==> src/rtl/iir_pkg.sv <==
// Shared widths, sequencer state encoding and result saturation for the
// time-multiplexed biquad MAC scheduler.
package iir_pkg;

  localparam int DATA_W = 16;
  localparam int COEF_W = 16;
  localparam int ACC_W  = 40;
  localparam int FRAC   = 14;
  localparam int TAPS   = 5;
  localparam int ADDR_W = 4;

  typedef logic signed [DATA_W-1:0] data_t;
  typedef logic signed [COEF_W-1:0] coef_t;
  typedef logic signed [ACC_W-1:0]  acc_t;

  typedef enum logic [2:0] {
    S_IDLE,
    S_CLR,
    S_MAC0,
    S_WB0,
    S_MAC1,
    S_WB1
  } state_t;

  // Input and output histories of both biquads.
  typedef struct packed {
    data_t x1;
    data_t x2;
    data_t yl1;
    data_t yl2;
    data_t yh1;
    data_t yh2;
  } hist_t;

  localparam acc_t SAT_MAX = {{(ACC_W-DATA_W+1){1'b0}}, {(DATA_W-1){1'b1}}};
  localparam acc_t SAT_MIN = {{(ACC_W-DATA_W+1){1'b1}}, {(DATA_W-1){1'b0}}};

  // Drop the coefficient fraction (flooring) and clamp into the sample range.
  function automatic data_t sat(input acc_t acc);
    acc_t sh;
    sh = acc >>> FRAC;
    if (sh > SAT_MAX)      sat = SAT_MAX[DATA_W-1:0];
    else if (sh < SAT_MIN) sat = SAT_MIN[DATA_W-1:0];
    else                   sat = sh[DATA_W-1:0];
  endfunction

endpackage

==> src/rtl/sample_tick_gen.sv <==
// Free-running sample-rate divider; tick is high for the one cycle in which
// the count sits at its terminal value.
module sample_tick_gen #(
  parameter int DIV = 1000
) (
  input  logic clk,
  input  logic rst,
  input  logic clr,
  output logic tick
);

  localparam int CNT_W = (DIV > 1) ? $clog2(DIV) : 1;
  localparam logic [CNT_W-1:0] LAST = CNT_W'(DIV - 1);

  logic [CNT_W-1:0] count;

  always_ff @(posedge clk) begin
    if (!rst || clr)        count <= '0;
    else if (count == LAST) count <= '0;
    else                    count <= count + 1'b1;
  end

  assign tick = (count == LAST);

endmodule

==> src/rtl/iir_mac_scheduler.sv <==
// Shares one external MAC between the low-pass and high-pass biquads: five
// taps per channel, saturated write-back, delay lines kept here.
module iir_mac_scheduler
  import iir_pkg::*;
#(
  parameter int SAMPLE_DIV = 1000,
  parameter bit EXT_TICK   = 1'b0
) (
  input  logic                     clk,
  input  logic                     rst,
  input  logic                     filter_rst,
  input  logic                     sample_strobe,
  input  logic signed [DATA_W-1:0] sample_in,
  output logic [ADDR_W-1:0]        coef_addr,
  input  logic signed [COEF_W-1:0] coef_data,
  output logic                     mac_clr,
  output logic                     mac_en,
  output logic signed [COEF_W-1:0] mac_a,
  output logic signed [DATA_W-1:0] mac_b,
  input  logic signed [ACC_W-1:0]  mac_acc,
  output logic signed [DATA_W-1:0] y_low,
  output logic signed [DATA_W-1:0] y_high,
  output logic                     y_valid,
  output logic                     busy,
  output logic                     overrun
);

  state_t     state;
  logic [2:0] tap;
  logic [2:0] tap_nxt;
  data_t      x;
  hist_t      h;
  data_t      op_nxt;
  data_t      y_sat;
  logic       div_tick;
  logic       tick;

  sample_tick_gen #(.DIV(SAMPLE_DIV)) u_tick (
    .clk  (clk),
    .rst  (rst),
    .clr  (filter_rst),
    .tick (div_tick)
  );

  assign tick    = EXT_TICK ? sample_strobe : div_tick;
  assign overrun = tick && busy && rst && !filter_rst;
  assign mac_a   = coef_data;
  assign y_sat   = sat(mac_acc);
  assign tap_nxt = tap + 3'd1;

  // Data operand for the tap issued next; taps 3/4 are the channel's own feedback.
  // NOTE: every signal written in always_comb gets a default first, so no
  // path can leave it holding a stale value (which would infer a latch).
  always_comb begin
    op_nxt = x;
    case (tap_nxt)
      3'd1:    op_nxt = h.x1;
      3'd2:    op_nxt = h.x2;
      3'd3:    op_nxt = (state == S_MAC1) ? h.yh1 : h.yl1;
      3'd4:    op_nxt = (state == S_MAC1) ? h.yh2 : h.yl2;
      default: op_nxt = x;
    endcase
  end

  // NOTE: state and outputs use non-blocking assignments so every branch
  // reads the pre-edge values, independent of statement order.
  always_ff @(posedge clk) begin
    if (!rst || filter_rst) begin
      state     <= S_IDLE;
      tap       <= '0;
      x         <= '0;
      // NOTE: the delay lines are a handful of registers, not a RAM, so they
      // take the reset and the soft clear like any other state.
      h         <= '0;
      y_low     <= '0;
      y_high    <= '0;
      y_valid   <= 1'b0;
      busy      <= 1'b0;
      mac_clr   <= 1'b0;
      mac_en    <= 1'b0;
      coef_addr <= '0;
      mac_b     <= '0;
    end else begin
      y_valid <= 1'b0;
      mac_clr <= 1'b0;
      case (state)
        S_IDLE: begin
          if (tick) begin
            x       <= sample_in;
            busy    <= 1'b1;
            mac_clr <= 1'b1;
            state   <= S_CLR;
          end
        end
        S_CLR: begin
          tap       <= '0;
          mac_en    <= 1'b1;
          coef_addr <= ADDR_W'(0);
          mac_b     <= x;
          state     <= S_MAC0;
        end
        S_MAC0, S_MAC1: begin
          if (tap == 3'(TAPS - 1)) begin
            mac_en    <= 1'b0;
            coef_addr <= '0;
            mac_b     <= '0;
            if (state == S_MAC0) begin
              mac_clr <= 1'b1;
              state   <= S_WB0;
            end else begin
              state   <= S_WB1;
            end
          end else begin
            tap       <= tap_nxt;
            coef_addr <= coef_addr + 1'b1;
            mac_b     <= op_nxt;
          end
        end
        S_WB0: begin
          y_low     <= y_sat;
          h.yl2     <= h.yl1;
          h.yl1     <= y_sat;
          tap       <= '0;
          mac_en    <= 1'b1;
          coef_addr <= ADDR_W'(TAPS);
          mac_b     <= x;
          state     <= S_MAC1;
        end
        S_WB1: begin
          y_high  <= y_sat;
          h.yh2   <= h.yh1;
          h.yh1   <= y_sat;
          h.x2    <= h.x1;
          h.x1    <= x;
          y_valid <= 1'b1;
          busy    <= 1'b0;
          state   <= S_IDLE;
        end
        default: state <= S_IDLE;
      endcase
    end
  end

endmodule

==> config.mk <==
export PLATFORM = asap7
export DESIGN_NAME = iir_mac_scheduler
export DESIGN_NICKNAME = d
export VERILOG_FILES = /design/src/rtl/iir_pkg.sv /design/src/rtl/sample_tick_gen.sv /design/src/rtl/iir_mac_scheduler.sv
export SDC_FILE = /design/constraint.sdc
export NUM_CORES = 1
export LEC_CHECK = 0
export BUFFER_PORTS_ARGS = -buffer_cell BUFx2_ASAP7_75t_R
export CAP_MARGIN = 40
export CORE_MARGIN = 1.5
export CORE_UTILIZATION = 50
export CORNER = TC
export DETAILED_ROUTE_END_ITERATION = 12
export GPL_TIMING_DRIVEN = 0
export PLACE_DENSITY = 0.78
export SLEW_MARGIN = 20
export SYNTH_ARGS = -nofsm -noshare
export SYNTH_HDL_FRONTEND = slang
export SYNTH_SLANG_ARGS = --single-unit
==> constraint.sdc <==
# times in ps, capacitances in fF
create_clock -name clk -period 630 [get_ports clk]
set_input_delay 94.5 -clock clk [delete_from_list [all_inputs] [get_ports clk]]
set_output_delay 94.5 -clock clk [all_outputs]
set_load 5 [all_outputs]
==> flow_metrics.py, run 1 <==
metrics = {
    "run_status": {
        "status": "complete, no violations",
    },
    "clocking": {
        "cts-root-buf": "BUFx4",
        "ctsLongestPathBuffers": 2,
        "clock_sinks": 152,
        "clk_pin_slew_worst_paths_ps": 15,
        "cts_htree_levels": 4,
        "ctsResizeCount": 0,
        "cts_made_buffers": 17,
        "cts_tree": "done",
        "cts-hold-fix-buffers": 0,
        "cts_setup_buffers": 0,
        "clk_latency_ps": 85,
    },
    "critical_path": {
        "required_ps": 536,
        "crit_type": "reg2out",
        "cp_cell_sequence": "OR3x2 -> OR4x2 -> NOR2x1 -> AND3x1 -> BUFx2",
        "crit_path_end_kind": "output pin",
        "slowest_delay_ps": 65,
        "path_max_fanout": 7,
        "worstPathArrival_ps": 330,
        "cp_top_family": "simple AND/OR/NAND/NOR gates",
        "slowest_stage": "DFFHQNx1",
        "cp_num_buf_inv": 1,
        "worstSetupStartpointType": "register",
    },
    "routing": {
        "top_layer": "M5",
        "firstDrtPassIters": 6,
        "dr_wl_m4_um": 246,
        "antenna_left": 0,
        "m3RoutedLength_mm": 1.32,
        "drcViolationCount": 0,
        "num_vias": 8288,
        "vias_per_cell": 7.49,
        "wl_per_cell_um": 2.32,
        "wl_mm": 2.57,
        "drtIter0Drc": 170,
        "wl_m2_um": 898,
    },
    "synthesis": {
        "synth_top_area_share_pct": 40.3,
        "postSynthCellCount": 849,
        "yosys_register_bits": 152,
        "yosysUniqueCellTypes": 27,
        "yosys.area.top_type": "DFFHQNx1",
        "synth.avg_cell_area_um2": 0.130,
        "netlist_area_um2": 110,
        "ys_warn_count": 1,
        "syn-num-nets": 925,
        "synth-seq-area-share_pct": 40.3,
        "netlist_top_cells_area": "DFFHQNx1 40%, OA211x2 11%, NAND2x1 8.4%",
    },
    "die": {
        "initial_core_util_pct": 51.0,
        "core-area_um2": 216,
        "ios": 149,
        "die_x_um": 17.8,
        "die_area_um2": 318,
        "die_h_um": 17.8,
        "rows": 54,
    },
    "sta": {
        "maxSlewViolCount": 0,
        "rsz0062_at_grt": "false",
        "relSlewSlack_pct": 77.6,
        "hold_ws_ps": 35.0,
        "period_share_pct": 67.4,
        "worst_slew_pin_slew_ps": 71.7,
        "tns_ps": 0,
        "setup_viol": 0,
        "finalHoldViolations": 0,
        "post-route-min-period_ps": 424,
        "finClkSkew_ps": 5.84,
        "clock.fmax_mhz": 2360,
    },
    "global_routing": {
        "grt_pass1_vias": 7762,
        "grt_overflow": 0,
        "grt_pass1_wl_mm": 3.96,
        "grt_max_degree": 17,
        "gr-usage-all-layers_pct": 9.66,
    },
    "final_layout": {
        "drive_gt1_share_pct": 41.3,
        "area_growth_pct": 15.5,
        "final_cell_mix": "229 x BUFx2, 152 x DFFHQNx1, 110 x INVx1, 106 x NAND2x1, 104 x OA211x2",
        "final_common_cell": "BUFx2",
        "antenna_cells": 0,
        "layout.nets": 1061,
    },
    "power": {
        "p_per_area_nw_per_um2": 4600,
        "p_leak_nw": 127,
        "ir_drop_mv": 2.14,
    },
    "hold_path": {
        "hp-class": "in2reg",
    },
    "place": {
        "finalWeightedCongestion": 0.587,
        "dp_hpwl_mm": 2.01,
        "io_buffers": 117,
    },
    "flow_run": {
        "max_cap_viol_count": 0,
    },
}
[final cells by class]
type | instances | area [um^2]
Buffer | 116 | 8.85
Inverter | 110 | 4.81
Sequential cell | 152 | 44.3
Timing Repair Buffer | 117 | 8.53
Multi-Input combinational cell | 471 | 52.0
Clock buffer | 25 | 4.75
Fill cell | 1161 | 88.7
Tap cell | 108 | 3.15
Clock inverter | 7 | 0.642
[where the power goes]
part	switching, mW	internal, mW	leakage, nW
sequential	0.000225	0.287	33.2
clock	0.115	0.160	7.78
combinational	0.0134	0.00892	86.4
total	0.129	0.455	127
[stage by stage]
stage | std cells | utilization [%] | power (mW) | cell area (um^2) | worst slack, ps
detailed placement | 1074 | 56.4 | 0.319 | 122 | 220
global placement | 1074 | 56.4 | 0.319 | 122 | 221
finish | 1106 | 58.9 | 0.584 | 127 | 206
floorplan | 849 | - | 0.309 | 110 | 289
global route | 1106 | 58.9 | 0.594 | 127 | 194
CTS | 1106 | 58.9 | 0.584 | 127 | 203
[kinds of logic after synthesis]
| kind of cell | Yosys count | share of synthesized area (%) |
|---|---|---|
| and+or+nand+nor | 210 | 16.9 |
| DFF | 152 | 40.3 |
| AOI/OAI and AO/OA | 254 | 29.4 |
| buffers and inverters | 226 | 12.4 |
| xor gates and xnor gates | 7 | 1.02 |
[cells in the mapped netlist (all sizes together)]
library cell    n
DFFHQN        152
BUF           116
INV           110
NAND2         106
OA211         104
AOI221         45
OR3            41
AO21           34
OAI21          26
OA21           21
AND3           20
NOR2           20
AO32           19
AND2           11
OR4             8
XOR2            5
AOI21           4
AND4            2
XNOR2           2
AO221           1
OR2             1
OR5             1
[layer usage]
layer | global-route usage [%] | vias to the layer above
M3 | 20.5 | 594
M7 | 0 | -
M4 | 2.73 | 134
M6 | 0 | 0
M1 | - | 3176
M5 | 2.81 | 0
M2 | 20.8 | 4384
[worst reg2reg max path, stage delays in order, from the launching register on]
cell	delay (ps)
DFFHQNx1	65
OR3x2	52
OR5x1	50
OR4x1	41
BUFx6f	24
BUFx6f	26
NAND2x1	13
OA211x2	28
[state kept, by name, summed over array words and instances, names as in the netlist, 3 cells and up]
name          count
x                16
h                96
tap               3
coef_addr         4
mac_b            16
u_tick.count     10
state             3
[path summary, 6_finish.rpt]
path	from	endpoint	slack, ps	cells after the start
worst max-delay path	u_tick.count[0]	overrun	206	5
worst min-delay path	rst	u_tick.count[1]	35	2
worst min register to register	mac_b[2]	mac_b[2]	61	1
worst max register to register	u_tick.count[0]	x[12]	318	7
Note: power is estimated with default switching activity, not from simulation.
==> run 2, diff against run 1 <==
--- a/config.mk
+++ b/config.mk
@@ -12,7 +12,7 @@
 export CORNER = TC
 export DETAILED_ROUTE_END_ITERATION = 12
 export GPL_TIMING_DRIVEN = 0
-export PLACE_DENSITY = 0.78
+export PLACE_DENSITY = 0.8
 export SLEW_MARGIN = 20
 export SYNTH_ARGS = -nofsm -noshare
 export SYNTH_HDL_FRONTEND = slang
==> constraint.sdc (replaced) <==
# times in ps, capacitances in fF
create_clock -name clk -period 350 [get_ports clk]
set_input_delay 52.5 -clock clk [delete_from_list [all_inputs] [get_ports clk]]
set_output_delay 52.5 -clock clk [all_outputs]
set_load 5 [all_outputs]
==> run 2 against run 1 <==
Effect of this change:
- non-clock buffer count increased by 28
- highest routed layer unchanged
- via count increased by 2.3%
- power increased by 78%
- sequential share of layout area decreased by 0.51 points
==> flow_metrics.py, run 2 (same netlist as run 1, synthesis figures left out) <==
metrics = {
    "die": {
        "ios": 149,
        "rows": 54,
        "die_x_um": 17.8,
        "die_area_um2": 318,
        "die_h_um": 17.8,
        "core-area_um2": 216,
        "initial_core_util_pct": 51.0,
    },
    "final_layout": {
        "regArea_um2": 44.3,
        "regMostFlops": "h",
        "final_cell_mix": "250 x BUFx2, 152 x DFFHQNx1, 110 x INVx1, 106 x NAND2x1, 104 x OA211x2",
        "area_growth_pct": 17.2,
        "largest_reg_flops": 96,
        "final_common_cell": "BUFx2",
        "layout.nets": 1089,
        "multiInputGateArea_um2": 52.1,
        "drive_gt1_share_pct": 42.9,
        "top_regs": "h: 96 flops, mac_b: 16 flops, x: 16 flops",
        "fin_util_pct": 59.8,
        "antenna_cells": 0,
        "fill_cells": 1126,
    },
    "global_routing": {
        "grt_max_degree": 17,
        "grt_pass1_wl_mm": 3.92,
        "grt_pass1_vias": 7748,
        "grt_overflow": 0,
        "gr-usage-all-layers_pct": 9.53,
    },
    "clocking": {
        "clk_latency_ps": 86,
        "clk_pin_slew_worst_paths_ps": 17,
        "cts_made_buffers": 17,
        "cts_tree": "done",
        "clock_sinks": 152,
        "cts-root-buf": "BUFx4",
        "cts_htree_levels": 4,
        "ctsLongestPathBuffers": 2,
    },
    "sta": {
        "relSlewSlack_pct": 77.7,
        "setup_ws_ps": 5.16,
        "period_share_pct": 98.5,
        "post-route-min-period_ps": 345,
        "clock.fmax_mhz": 2900,
        "tns_ps": 0,
        "maxSlewViolCount": 0,
        "worst_slew_pin_slew_ps": 71.3,
        "finalHoldViolations": 0,
        "finClkSkew_ps": 5.64,
        "setup_viol": 0,
        "rsz0062_at_grt": "true",
    },
    "critical_path": {
        "slowest_delay_ps": 55,
        "slowest_stage": "DFFHQNx1",
        "worstSetupStartpointType": "register",
        "crit_path_end_kind": "output pin",
        "worstPathArrival_ps": 292,
        "required_ps": 298,
        "cp_cell_sequence": "OR3x2 -> OR4x2 -> NOR2x2 -> AND3x1 -> BUFx3",
        "path_max_fanout": 2,
        "crit_type": "reg2out",
    },
    "routing": {
        "antenna_left": 0,
        "dr_wl_m4_um": 254,
        "vias_per_cell": 7.49,
        "m3RoutedLength_mm": 1.30,
        "wl_m2_um": 910,
        "drcViolationCount": 0,
        "firstDrtPassIters": 4,
        "num_vias": 8481,
        "wl_mm": 2.58,
        "drtIter0Drc": 193,
        "wl_per_cell_um": 2.28,
    },
    "place": {
        "dp_hpwl_mm": 2.01,
        "finalWeightedCongestion": 0.592,
        "io_buffers": 117,
        "dpl_worst_slack_ps": 30.7,
    },
    "hold_path": {
        "hp-class": "in2reg",
    },
    "flow_run": {
        "max_cap_viol_count": 0,
    },
    "run_status": {
        "status": "complete, no violations",
    },
    "power": {
        "p_leak_nw": 130,
        "power_mw": 1.04,
        "p_per_area_nw_per_um2": 8050,
        "ir_drop_mv": 3.22,
    },
}
==> run 2: cell types whose count changed in the layout (fill, tap and decap cells not counted), sizes merged <==
cell,delta
BUF,+25
INV,+1
==> run 2: where the power goes <==
group	switching, mW	internal, mW	total, mW
sequential	0.000172	0.516	0.516
clock	0.208	0.269	0.477
combinational	0.0253	0.0196	0.0451
total	0.233	0.805	1.04
==> run 2: metrics by stage <==
step / hold slack, ps / std cells / instance area [um^2]
floorplan: 54.4 / 849 / 110
global placement: 60.9 / 1074 / 122
detailed placement: 61.4 / 1074 / 122
CTS: 0.242 / 1128 / 129
global route: 0.255 / 1132 / 129
finish: 2.39 / 1132 / 129
==> run 2: final timing paths <==
| check | startpoint | endpoint | slack, ps | cells after the start |
|---|---|---|---|---|
| setup / recovery | u_tick.count[2] | overrun | 5 | 5 |
| hold / removal | mac_acc[27] | h[61] | 2 | 3 |
| setup reg to reg | u_tick.count[2] | x[14] | 35 | 8 |
| hold reg to reg | mac_b[2] | mac_b[2] | 62 | 1 |
==> run 2: worst max-delay path: cells and delay by family (launching register included) <==
kind	cells	cell delay [ps]
AND/OR/NAND/NOR	4	126
buffers and inverters	1	24
flip-flops	1	55
==> run 2: area by class of cell <==
type	instances	share of cell area, %
sequential	152	34.4
multi-input combinational	471	40.4
buffer	116	6.86
tap	108	2.44
inverter	110	3.73
clock inverter	8	0.577
clock buffer	22	3.38
timing repair buffer	145	8.26
==> run 2: metal layers <==
metal / vias up / track usage [%] / part of all wire, %
M1: 3230 / - / -
M6: 0 / 0 / 0
M3: 597 / 19.9 / 50
M2: 4529 / 20.7 / 35
M5: 0 / 2.85 / 4.3
M7: - / 0 / 0
M4: 125 / 2.84 / 9.8
==> run 2: repair_timing <==
action                                 4_1_cts  5_1_grt
gates resized for setup                      2        0
endpoints found under the hold margin       18        4
setup endpoints to repair                    1        1
setup buffers                                5        0
hold buffers                                19        4
pin swaps                                    2        0
==> run 3, diff against run 2 <==
--- a/config.mk
+++ b/config.mk
@@ -8,11 +8,12 @@
 export BUFFER_PORTS_ARGS = -buffer_cell BUFx2_ASAP7_75t_R
 export CAP_MARGIN = 40
 export CORE_MARGIN = 1.5
-export CORE_UTILIZATION = 50
+export CORE_UTILIZATION = 34
 export CORNER = TC
+export CTS_CLUSTER_SIZE = 12
 export DETAILED_ROUTE_END_ITERATION = 12
 export GPL_TIMING_DRIVEN = 0
-export PLACE_DENSITY = 0.8
+export PLACE_DENSITY_LB_ADDON = 0.1
 export SLEW_MARGIN = 20
 export SYNTH_ARGS = -nofsm -noshare
 export SYNTH_HDL_FRONTEND = slang
==> run 3 against run 2 <==
Effect of this change:
- power is 0.24% higher
- clock power hardly changed
- critical endpoint unchanged
- highest routed layer unchanged
- setup slack worse by 2.3 ps
==> flow_metrics.py, run 3 (same netlist as run 1, synthesis figures left out) <==
metrics = {
    "run_status": {
        "status": "complete, no violations",
    },
    "final_layout": {
        "fin_util_pct": 40.9,
        "layout.nets": 1100,
        "area_growth_pct": 18.8,
        "fill_cells": 1712,
        "final_cell_mix": "260 x BUFx2, 152 x DFFHQNx1, 110 x INVx1, 106 x NAND2x1, 104 x OA211x2",
        "final_common_cell": "BUFx2",
        "drive_gt1_share_pct": 43.6,
        "antenna_cells": 0,
        "largest_reg_flops": 96,
        "top_regs": "h: 96 flops, mac_b: 16 flops, x: 16 flops",
        "regMostFlops": "h",
    },
    "clocking": {
        "clk_pin_slew_worst_paths_ps": 16,
        "clock_sinks": 152,
        "cts_htree_levels": 4,
        "cts_tree": "done",
        "cts_made_buffers": 17,
        "cts-root-buf": "BUFx4",
        "clk_latency_ps": 86,
        "ctsLongestPathBuffers": 2,
    },
    "die": {
        "die_area_um2": 440,
        "die_h_um": 21.0,
        "ios": 149,
        "core-area_um2": 319,
        "die_x_um": 21.0,
        "initial_core_util_pct": 34.4,
        "rows": 66,
    },
    "global_routing": {
        "grt_pass1_wl_mm": 4.35,
        "gr-usage-all-layers_pct": 8.04,
        "grt_max_degree": 17,
        "grt_pass1_vias": 7819,
        "grt_overflow": 0,
    },
    "sta": {
        "finClkSkew_ps": 5.81,
        "clock.fmax_mhz": 2880,
        "period_share_pct": 99.2,
        "worst_slew_pin_slew_ps": 74.5,
        "setup_viol": 0,
        "tns_ps": 0,
        "rsz0062_at_grt": "true",
        "finalHoldViolations": 0,
        "maxSlewViolCount": 0,
        "relSlewSlack_pct": 76.7,
        "post-route-min-period_ps": 347,
        "hold_ws_ps": 8.23,
    },
    "routing": {
        "num_vias": 8268,
        "wl_mm": 2.92,
        "m3RoutedLength_mm": 1.40,
        "drtIter0Drc": 175,
        "wl_per_cell_um": 2.49,
        "vias_per_cell": 7.07,
        "drcViolationCount": 0,
        "antenna_left": 0,
        "firstDrtPassIters": 3,
        "dr_wl_m4_um": 151,
        "wl_m2_mm": 1.28,
    },
    "power": {
        "cell_internal_pwr_uw": 790,
        "comb_power_share_pct": 4.6,
        "p_clk_share_pct": 45.9,
        "switching_power_uw": 250,
        "p_leak_nw": 130,
        "power_mw": 1.04,
        "ir_drop_mv": 3.43,
        "p_per_area_nw_per_um2": 7970,
        "p_seq_share_pct": 49.5,
        "p_sw_share_pct": 24.1,
    },
    "hold_path": {
        "hold_depth": 3,
        "hp-class": "in2reg",
        "min_to": "u_tick.count[0]",
        "min_from": "rst",
    },
    "critical_path": {
        "crit_path_end_kind": "output pin",
        "worstPathArrival_ps": 295,
        "timing.rr.end": "x[8]",
        "slowest_stage": "DFFHQNx1",
        "worst-r2r-cell-count": 8,
        "required_ps": 298,
        "r2r_slack_ps": 36,
        "slowest_delay_ps": 57,
        "worstSetupStartpointType": "register",
        "path_max_fanout": 2,
        "crit_type": "reg2out",
        "cp_cell_sequence": "OR3x2 -> OR4x2 -> NOR2x2 -> AND3x1 -> BUFx3",
        "r2r-start": "u_tick.count[2]",
        "cp_top_family": "simple AND/OR/NAND/NOR gates",
        "cp_num_buf_inv": 1,
    },
    "flow_run": {
        "max_cap_viol_count": 0,
    },
    "place": {
        "finalWeightedCongestion": 0.566,
        "dp_hpwl_mm": 2.31,
        "io_buffers": 117,
    },
}
run 3: cell count changes in the layout (fill, tap and decap cells not counted):
cell,delta
BUFx10,-2
BUFx2,+10
BUFx4f,+1
CKINVDCx5p33,+1
INVx3,+3
INVx5,-1
INVx6,+1
run 3: how the worst max path moves through the flow:
stage | slack (ps) | end | from | cells past startpoint
floorplan | 53 | x[12] | u_tick.count[0] | 7
global placement | 32 | overrun | filter_rst | 7
detailed placement | 32 | overrun | filter_rst | 7
CTS | -1 | overrun | u_tick.count[2] | 5
global route | -8 | overrun | u_tick.count[2] | 5
finish | 3 | overrun | u_tick.count[2] | 5
run 3: area by class of cell:
type,instances,area [um^2],share of cell area (%)
plain buffers,116,8.85,6.77
clock buffers,20,3.99,3.06
clock inverters,12,1.30,0.993
inverters,110,4.81,3.68
multi-input cells,471,52.1,39.9
flip-flops and latches,152,44.3,33.9
well taps,132,3.85,2.95
repair buffers,156,11.5,8.77
run 3: routing by layer:
metal,up-vias,global-route usage [%],share of wire (%)
M5,0,2.04,2.9
M4,92,2.25,5.2
M2,4603,18.8,44
M6,0,0,0
M3,319,16.0,48
M1,3254,-,-
M7,-,0,0
run 3: power by group through the flow:
stage          combinational (mW)  sequential (mW)  clock, mW
2_1_floorplan              0.0235            0.533          0
3_5_place_dp               0.0410            0.533          0
4_1_cts                    0.0476            0.516      0.482
3_3_place_gp               0.0409            0.533          0
6_report                   0.0476            0.515      0.478
5_1_grt                    0.0501            0.514      0.500
run 3: stage by stage:
step           instance area [um^2]  setup WS, ps  cells
4_1_cts                         130         -1.35   1165
3_5_place_dp                    122          31.7   1098
2_1_floorplan                   110          52.7    849
3_3_place_gp                    122          32.1   1098
6_report                        131          2.86   1169
5_1_grt                         131         -7.74   1169
run 3: what timing repair did:
| action | in CTS | in global routing |
|---|---|---|
| setup buffers | 4 | 1 |
| resized for setup | 2 | 0 |
| hold buffers | 31 | 3 |
| pin swaps | 3 | 2 |
| endpoints found under the setup margin | 1 | 1 |
| endpoints found under the hold margin | 31 | 4 |
run 3: worst reg2reg max path, stage delays in order (launching register included):
cell and delay [ps]:
DFFHQNx1 57, OR3x2 41, BUFx3 25, OR5x1 48, OR4x1 40, BUFx6f 24
BUFx12f 22, NAND2x1 15, OA211x2 28
